--- src/rtl/mem_access_unit.sv ---
// Load/store front end: turns byte/half/word requests into word-wide dmemory commands.
// Define LSU_BIG_ENDIAN_EN for big-endian byte/half lane numbering.
module mem_access_unit #(
  parameter int unsigned WIDTH = 32,
  parameter int unsigned DEPTH = 1024
) (
  input  logic             clk,
  input  logic             reset,
  input  logic             req_valid,
  output logic             req_ready,
  input  logic             req_write,
  input  logic [1:0]       req_size,
  input  logic             req_signed,
  input  logic [WIDTH-1:0] req_addr,
  input  logic [WIDTH-1:0] req_wdata,
  output logic             resp_valid,
  output logic [WIDTH-1:0] resp_rdata,
  output logic             resp_err,
  output logic             mem_read,
  output logic             mem_write,
  output logic [WIDTH-1:0] read_address,
  output logic [WIDTH-1:0] write_address,
  output logic [WIDTH-1:0] write_data,
  input  logic [WIDTH-1:0] mem_data
);

  localparam int unsigned ShW = $clog2(WIDTH);
  localparam logic [WIDTH-1:0] DepthW = WIDTH'(DEPTH);

  typedef enum logic [2:0] {StIdle, StWr, StRd, StMrg, StCap, StResp} state_e;

  state_e           state_q;
  logic             write_q, signed_q, err_q;
  logic [1:0]       size_q;
  logic [WIDTH-1:0] addr_q, wdata_q, rdata_q;

  logic             accept, req_err;
  logic [1:0]       byte_lane;
  logic             half_lane;
  logic [ShW-1:0]   byte_shift, half_shift;
  logic [7:0]       mem_byte;
  logic [15:0]      mem_half;
  logic [WIDTH-1:0] load_data, merge_data, word_idx;

  assign req_ready = (state_q == StIdle) && !reset;
  assign accept    = req_valid && req_ready;

  always_comb begin
    req_err = 1'b0;
    unique case (req_size)
      2'b00:   req_err = 1'b0;
      2'b01:   req_err = req_addr[0];
      2'b10:   req_err = (req_addr[1:0] != 2'b00);
      default: req_err = 1'b1;
    endcase
    if ({2'b00, req_addr[WIDTH-1:2]} >= DepthW) req_err = 1'b1;
  end

`ifdef LSU_BIG_ENDIAN_EN
  assign byte_lane = ~addr_q[1:0];
  assign half_lane = ~addr_q[1];
`else
  assign byte_lane = addr_q[1:0];
  assign half_lane = addr_q[1];
`endif

  assign byte_shift = ShW'({byte_lane, 3'b000});
  assign half_shift = ShW'({half_lane, 4'b0000});
  assign mem_byte   = mem_data[byte_shift +: 8];
  assign mem_half   = mem_data[half_shift +: 16];

  always_comb begin
    load_data  = mem_data;
    merge_data = mem_data;
    unique case (size_q)
      2'b00: begin
        load_data  = {{(WIDTH-8){signed_q & mem_byte[7]}}, mem_byte};
        merge_data = (mem_data & ~({{(WIDTH-8){1'b0}}, 8'hFF} << byte_shift))
                   | ({{(WIDTH-8){1'b0}}, wdata_q[7:0]} << byte_shift);
      end
      2'b01: begin
        load_data  = {{(WIDTH-16){signed_q & mem_half[15]}}, mem_half};
        merge_data = (mem_data & ~({{(WIDTH-16){1'b0}}, 16'hFFFF} << half_shift))
                   | ({{(WIDTH-16){1'b0}}, wdata_q[15:0]} << half_shift);
      end
      default: begin
        load_data  = mem_data;
        merge_data = mem_data;
      end
    endcase
  end

  always_ff @(posedge clk) begin
    if (reset) begin
      state_q  <= StIdle;
      write_q  <= 1'b0;
      signed_q <= 1'b0;
      size_q   <= 2'b00;
      addr_q   <= '0;
      wdata_q  <= '0;
      rdata_q  <= '0;
      err_q    <= 1'b0;
    end else begin
      unique case (state_q)
        StIdle: begin
          if (accept) begin
            write_q  <= req_write;
            signed_q <= req_signed;
            size_q   <= req_size;
            addr_q   <= req_addr;
            wdata_q  <= req_wdata;
            rdata_q  <= '0;
            err_q    <= req_err;
            if (req_err)                           state_q <= StResp;
            else if (req_write && req_size == 2'b10) state_q <= StWr;
            else                                   state_q <= StRd;
          end
        end
        StWr:  state_q <= StResp;
        StRd:  state_q <= write_q ? StMrg : StCap;
        StMrg: state_q <= StResp;
        StCap: begin
          rdata_q <= load_data;
          state_q <= StResp;
        end
        StResp: begin
          rdata_q <= '0;
          err_q   <= 1'b0;
          state_q <= StIdle;
        end
        default: state_q <= StIdle;
      endcase
    end
  end

  // Commands are gated by reset so an RMW aborted in MRG never writes.
  assign word_idx      = {2'b00, addr_q[WIDTH-1:2]};
  assign mem_read      = (state_q == StRd) && !reset;
  assign mem_write     = ((state_q == StWr) || (state_q == StMrg)) && !reset;
  assign read_address  = mem_read  ? word_idx : '0;
  assign write_address = mem_write ? word_idx : '0;
  assign write_data    = mem_write ? ((state_q == StMrg) ? merge_data : wdata_q) : '0;

  assign resp_valid = (state_q == StResp);
  assign resp_rdata = rdata_q;
  assign resp_err   = err_q;

endmodule

--- config.mk ---
export PLATFORM = ihp-sg13g2
export DESIGN_NAME = mem_access_unit
export DESIGN_NICKNAME = d
export VERILOG_FILES = /design/src/rtl/mem_access_unit.sv
export SDC_FILE = /design/constraint.sdc
export NUM_CORES = 1
export LEC_CHECK = 0
export BUFFER_PORTS_ARGS = -buffer_cell sg13g2_buf_2
export CORE_UTILIZATION = 53
export CTS_BUF_LIST = sg13g2_buf_16
export DETAILED_ROUTE_END_ITERATION = 8
export PLACE_DENSITY_LB_ADDON = 0.05
export SYNTH_ARGS = -nofsm -noshare
export SYNTH_HDL_FRONTEND = slang
export SYNTH_SLANG_ARGS = --single-unit
--- constraint.sdc ---
create_clock -name clk -period 1.3 [get_ports clk]
set_input_delay 0 -clock clk [delete_from_list [all_inputs] [get_ports clk]]
set_output_delay 0 -clock clk [all_outputs]
set_load 0.01 [all_outputs]
==> out/results.txt, run 1 <==
Failing checks: fanout limit
Largest area contributor in the netlist: sg13g2_dfrbpq_1
Required @ worst endpoint: 1300 ps
Clock sink count: 104
First-pass GRT wire length: 50.21 mm
Power per Cell Area: 598.4 mW/mm2
Critical path origin: size_q[0]
Synthesized flop and latch total: 104
Synthesized instance count: 822
Dpl cell area: 0.01472 mm2
Number of placement rows: 39
Grt peak-use layer: Metal2
Capturing element type of the critical path: output port
Post-route ant nets: 0
Result of the run: finished, violations left
Inserted Diodes: 0
Aggregate global-route resource usage: 12.93%
Startpoint-to-endpoint class of the critical path: flop to output port
Via count of the first global-routing pass: 7213
Number of unique standard cell types used by synthesis: 32
Floorplan core area: 0.02201 mm2
Data arrival time of the critical path: 1280 ps
Number of tap instances: 0
Area growth syn-to-layout: 43.84%
CTS root buf: sg13g2_buf_16
Count of H-tree levels built during CTS: 4
Detailed placement HPWL: 25.69 mm
Final GP Congestion: 0.5901
Clk Latency, worst-skew pair: 210 ps
Final non-filler cell total: 1301
First-pass iteration count of the detailed router: 4
Most common library cell in the layout ignoring fill and taps: sg13g2_buf_2
Global routing usage on Metal3: 20.17%
Number of CTS-inserted buffers: 17
Metal2 Usage GRT: 32.47%
Cells along the critical path: buf_1 > nor2_2 > buf_1 > a221oi_1 > a21oi_2 > buf_2
Upper clock frequency limit: 780.4 MHz
Slowest cell on the critical path: sg13g2_dfrbpq_2
Register Area: 0.005108 mm2
Delay of the slowest cell on the worst path: 230 ps
Number of stages on the worst setup path: 6
Worst slew pin tran: 330.8 ps
Top cells by area in the synthesized netlist: sg13g2_dfrbpq_1 43%, sg13g2_nand2_1 9.0%, sg13g2_o21ai_1 7.9%
Maximum number of pins on one net before global-route repair: 17
Most used cell, CP: sg13g2_buf_1
Synthesized cell area: 0.01189 mm2
Global-route track usage on Metal4: 0.4215%
Initial detailed-routing violation count: 485
Peak supply drop: 26300 uV
Metal4 wire length: 1.832 mm
Buffer depth of the longest clock path: 2
Width of the die: 184.8 um
Clock transition time at the flip-flop clock pins of the worst setup and hold paths: 30 ps
CP delay by family, top: buffers and inverters
Die boundary height: 184.8 um
Floorplan die area: 0.03413 mm2
Routed len/inst: 26.04 um
Register-to-Register Path Depth: 5
Number of filler cells placed in the layout: 993
Final worst clock skew: 3.248 ps
Final critical-path required period: 1281 ps
Metal2 WL: 17.23 mm
Reg-to-Reg Start: addr_q[1]
Register-to-Register Setup Slack: 70 ps
Most frequent cells in the layout: 271 x sg13g2_buf_2, 144 x sg13g2_nand2_1, 104 x sg13g2_o21ai_1, 104 x sg13g2_tiehi, 97 x sg13g2_dfrbpq_1
Post-route clock period utilization: 98.57%
Cell area after layout: 0.01710 mm2
Final hold vios: 0
Final worst slack: 18.60 ps
Warnings, synthesis: 1
Residual DRC count: 0
Pre-CTS setup slack: 55.02 ps
Pins over their fanout limit: 1
Final setup viols: 0
Multi-input gate area: 0.005844 mm2
Terminus of the critical flop-to-flop path: resp_rdata[9]
Leak Pwr: 432.9 nW
Total vias in the final route: 7315
Final layout net count: 1398
Kind of path behind the tightest hold check: input port to flop
Avg Vias per Cell: 5.623
Wire length on Metal3: 14.80 mm
Overflow left after global routing: 0
Placed Instances: 1188
Initial cell density of the core: 54.01%
Critical path endpoint: write_data[30]
Routed Wire Length: 33.88 mm
Area share of the leading cell type in the synthesized netlist: 42.86%
Syn_area_per_cell: 14.46 um2
Element type at the critical path start: flop
Number of top-level pins: 236
Fraction of final layout cells sized beyond drive strength 1: 25.75%
Crit path buffers/inverters: 3
Number of buffer cells added on primary ports: 231
Initial antenna violation count: 0
Max transition margin: 86.81%
Crit path max fanout: 8
Max Cap Viol: 0
Max-slew violations: 0
CTS tree: done
Post-synthesis sequential area ratio: 42.86%
==> per-stage QoR <==
stage | util (%) | power (W) | hold slack (ps) | TNS [ps]
after floorplan | - | 0.006502 | 95.57 | 0
after global placement | 66.89 | 0.007067 | 160.5 | 0
after detailed placement | 66.89 | 0.007101 | 164.1 | 0
after CTS | 76.35 | 0.01012 | 2.624 | 0
after global routing | 77.69 | 0.01061 | 9.130 | -82.77
final | 77.69 | 0.01023 | 14.20 | 0
==> metal layers <==
layer / up-vias / part of all wire (%)
Metal1: 3739 / -
Metal2: 3278 / 51
Metal3: 292 / 44
Metal4: 6 / 5.4
Metal5: - / 0.044
==> synthesized netlist by cell type, drive strengths merged <==
master / number
a21o: 37
a21oi: 41
a221oi: 24
a22oi: 8
and2: 19
and3: 19
and4: 1
buf: 86
dfrbpq: 104
inv: 15
mux2: 12
mux4: 1
nand2: 147
nand2b: 20
nand3: 58
nand3b: 3
nand4: 2
nor2: 75
nor2b: 11
nor3: 21
nor4: 9
o21ai: 104
or2: 3
tiehi: 1
tielo: 1
==> cells by family (layout without fill, tap and decap cells) <==
family	count (synthesis)	after routing	synth area share, %
AO/OA/AOI/OAI	214	214	18.68
flip-flops	104	104	42.86
AND/OR/NAND/NOR	388	388	27.43
multiplexers	13	13	2.152
buffers and inverters	101	474	8.747
other	2	108	0.1221
==> final cells by class <==
| class | count | area share (%) |
|---|---|---|
| clock buffer | 17 | 4.510 |
| clock inverter | 8 | 0.2547 |
| tie | 108 | 4.585 |
| sequential | 104 | 29.87 |
| timing repair buffer | 434 | 26.06 |
| inverter | 15 | 0.5306 |
| multi-input combinational | 615 | 34.18 |
==> power breakdown <==
group,total [W],switching (W),internal [W]
Combinational,0.00218,0.00123,0.000952
Sequential,0.00521,0.000214,0.00499
Clock,0.00285,0.000940,0.00191
Total,0.0102,0.00238,0.00785
==> state kept, by name, summed over array words and instances, names as in the netlist <==
signal and count:
write_q 1, size_q 2, resp_err 1, resp_rdata 32, state_q 3, addr_q 32, signed_q 1, wdata_q 32
==> worst register-to-register path: stages (launching register included) <==
cell and delay, ps:
sg13g2_dfrbpq_2 210, sg13g2_buf_1 140, sg13g2_mux4_1 220, sg13g2_nand3_1 280, sg13g2_a21oi_1 170, sg13g2_a21o_1 100
==> how the worst min path moves through the flow <==
stage | slack, ps | end | cells past startpoint | from
after floorplan | 100 | addr_q[10] | 2 | req_addr[10]
after global placement | 160 | wdata_q[22] | 3 | req_wdata[22]
after detailed placement | 160 | wdata_q[15] | 3 | req_wdata[15]
after CTS | 3 | resp_rdata[22] | 3 | mem_data[22]
after global routing | 9 | resp_rdata[20] | 3 | mem_data[20]
final | 10 | resp_rdata[20] | 3 | mem_data[20]
==> timing repair <==
item | in CTS | in global routing
gates cloned | 0 | 0
hold buffers | 75 | 0
setup endpoints to repair | 58 | 70
setup buffers | 1 | 13
hold endpoints to repair | 74 | 0
pin swaps | 1 | 5
resized for setup | 17 | 40
Power figures use the tool's default switching activity.
==> run 2, diff against run 1 <==
- CTS_BUF_LIST: sg13g2_buf_16 -> sg13g2_buf_8 sg13g2_buf_16
- PLACE_DENSITY: default -> 0.9
- PLACE_DENSITY_LB_ADDON: 0.05 -> default
==> run 2 against run 1 <==
Compared with the run above: the run ends with fanout limit, setup timing unresolved; non-clock buffer count increased by 29; wire length increased by 19%; worst setup slack got worse by 77 ps; clock skew increased by 4.7 ps; sequential share of layout area decreased by 0.97 points; flip-flop and latch count unchanged; clock power about the same; power increased by 3.8%; final cell count increased by 2.2%; critical path type unchanged; critical endpoint is now write_data[15]; largest power group unchanged.
==> out/results.txt, run 2 (synthesized netlist as in run 1, its figures left out) <==
Result of the run: finished, violations left
Failing checks: fanout limit, setup timing
Floorplan die area: 0.03413 mm2 (unchanged)
Count of H-tree levels built during CTS: 4 (unchanged)
Avg Vias per Cell: 6.256 (+11%)
Global-route track usage on Metal4: 1.423% (+1.0 points)
Routed len/inst: 30.28 um (+16%)
Inserted Diodes: 0 (unchanged)
Most frequent cells in the layout: 265 x sg13g2_buf_2, 145 x sg13g2_nand2_1, 104 x sg13g2_o21ai_1, 104 x sg13g2_tiehi, 97 x sg13g2_dfrbpq_1
Via count of the first global-routing pass: 7656 (+6.1%)
Cell area after layout: 0.01767 mm2 (+3.4%)
Multi-input gate area: 0.005879 mm2 (+0.59%)
Dpl cell area: 0.01467 mm2 (-0.35%)
Upper clock frequency limit: 735.9 MHz (-5.7%)
Cell count of the worst hold path: 3 (unchanged)
Leak Pwr: 441.6 nW (+2.0%)
Unrepaired setup endpoints after global routing: true
Max Cap Viol: 0 (unchanged)
Initial antenna violation count: 0 (unchanged)
Floorplan core area: 0.02201 mm2 (unchanged)
Residual DRC count: 0 (unchanged)
Register-to-Register Path Depth: 6 (+1)
Clock sink count: 104 (unchanged)
Startpoint-to-endpoint class of the critical path: flop to output port
Final worst clock skew: 7.966 ps (+4.718 ps)
First-pass iteration count of the detailed router: 5 (+1)
Number of placement rows: 39 (unchanged)
Clock transition time at the flip-flop clock pins of the worst setup and hold paths: 30 ps (about the same)
Final worst slack: -58.87 ps (-77.47 ps)
Pre-CTS setup slack: 57.83 ps (+2.808 ps)
Data arrival time of the critical path: 1360 ps (+80 ps)
Clk Latency, worst-skew pair: 300 ps (+90 ps)
Number of top-level pins: 236 (unchanged)
Width of the die: 184.8 um (unchanged)
Number of buffer cells added on primary ports: 231 (unchanged)
Initial detailed-routing violation count: 890 (+84%)
Area growth syn-to-layout: 48.66%
Element type at the critical path start: flop
Pins over their fanout limit: 1 (unchanged)
Register Area: 0.005108 mm2 (unchanged)
Worst slew pin tran: 423.4 ps (+92.57 ps)
CTS root buf: sg13g2_buf_8
Fraction of final layout cells sized beyond drive strength 1: 26.99% (+1.2 points)
Metal2 Usage GRT: 38.80% (+6.3 points)
CTS tree: done
Number of filler cells placed in the layout: 792 (-20%)
Grt peak-use layer: Metal2
First-pass GRT wire length: 55.94 mm (+11%)
Final Total Pwr: 0.01062 W (+3.8%)
Final setup viols: 5 (+5)
Required @ worst endpoint: 1300 ps (about the same)
Overflow left after global routing: 0 (unchanged)
Number of CTS-inserted buffers: 17 (unchanged)
Final hold vios: 0 (unchanged)
Buffer depth of the longest clock path: 2 (unchanged)
Detailed placement HPWL: 26.73 mm (+4.1%)
Post-route ant nets: 0 (unchanged)
Post-route clock period utilization: 104.5% (+6.0 points)
Total vias in the final route: 8321 (+14%)
Kind of path behind the tightest hold check: input port to flop
Most common library cell in the layout ignoring fill and taps: sg13g2_buf_2
Max transition margin: 83.11% (-3.7 points)
Initial cell density of the core: 54.01% (unchanged)
Power per Cell Area: 600.8 mW/mm2 (+0.40%)
Final layout net count: 1427 (+2.1%)
Maximum number of pins on one net before global-route repair: 17 (unchanged)
Max-slew violations: 0 (unchanged)
Aggregate global-route resource usage: 14.48% (+1.5 points)
Sum of negative setup slack: -123.9 ps (-123.9 ps)
Crit path max fanout: 8 (unchanged)
Number of tap instances: 0 (unchanged)
Final critical-path required period: 1359 ps (+77.47 ps)
Peak supply drop: 8534 uV (-68%)
Die boundary height: 184.8 um (unchanged)
Final GP Congestion: 0.5748 (-2.6%)
Capturing element type of the critical path: output port
Routed Wire Length: 40.27 mm (+19%)
Global routing usage on Metal3: 19.92% (-0.25 points)
run 2: changes by cell type in the layout (fill, tap and decap cells not counted), sizes merged:
cell         delta
buf            +14
dlygate4sd3    +15
run 2: final cells by class:
type | count | share of cell area, %
Multi-Input combinational cell | 615 | 33.27
Sequential cell | 104 | 28.90
Timing Repair Buffer | 463 | 28.39
Tie cell | 108 | 4.436
Clock buffer | 17 | 4.241
Inverter | 15 | 0.5134
Clock inverter | 8 | 0.2464
run 2: metal layers:
| metal | wire length (um) | share of wire (%) |
|---|---|---|
| Metal5 | 85 | 0.21 |
| Metal4 | 4690 | 12 |
| Metal3 | 15260 | 38 |
| Metal2 | 20230 | 50 |
run 2: path summary, 6_finish.rpt:
check | from | end | slack [ps]
max | size_q[1] | write_data[15] | -60
min | mem_data[6] | resp_rdata[6] | 30
max reg2reg | addr_q[0] | resp_rdata[0] | -30
min reg2reg | resp_rdata[4] | resp_rdata[4] | 290
run 2: where the power goes:
part           switching [W]  internal, W
Sequential          0.000223      0.00499
Combinational        0.00145      0.00112
Clock               0.000976      0.00186
Total                0.00264      0.00797
run 2: metrics by stage:
stage                     cells  hold slack [ps]  utilization, %
after global placement     1183            160.8           66.66
after CTS                  1311            8.892           78.30
after floorplan             928            95.57               -
after detailed placement   1183            161.9           66.66
final                      1330            30.77           80.30
after global routing       1330            30.69           80.30
run 2: critical path, stage by stage (launching register included):
cell	delay (ps)
sg13g2_dfrbpq_2	250
sg13g2_buf_4	150
sg13g2_buf_2	130
sg13g2_o21ai_1	70
sg13g2_a21o_1	120
sg13g2_a21o_1	110
sg13g2_a21oi_1	110
sg13g2_buf_2	120
run 2: timing repair:
item,in CTS,in global routing
gates resized for setup,54,58
endpoints found under the setup margin,85,129
pin swaps,8,30
endpoints found under the hold margin,90,0
hold buffers,90,0
gates cloned,0,0
setup buffers,13,19
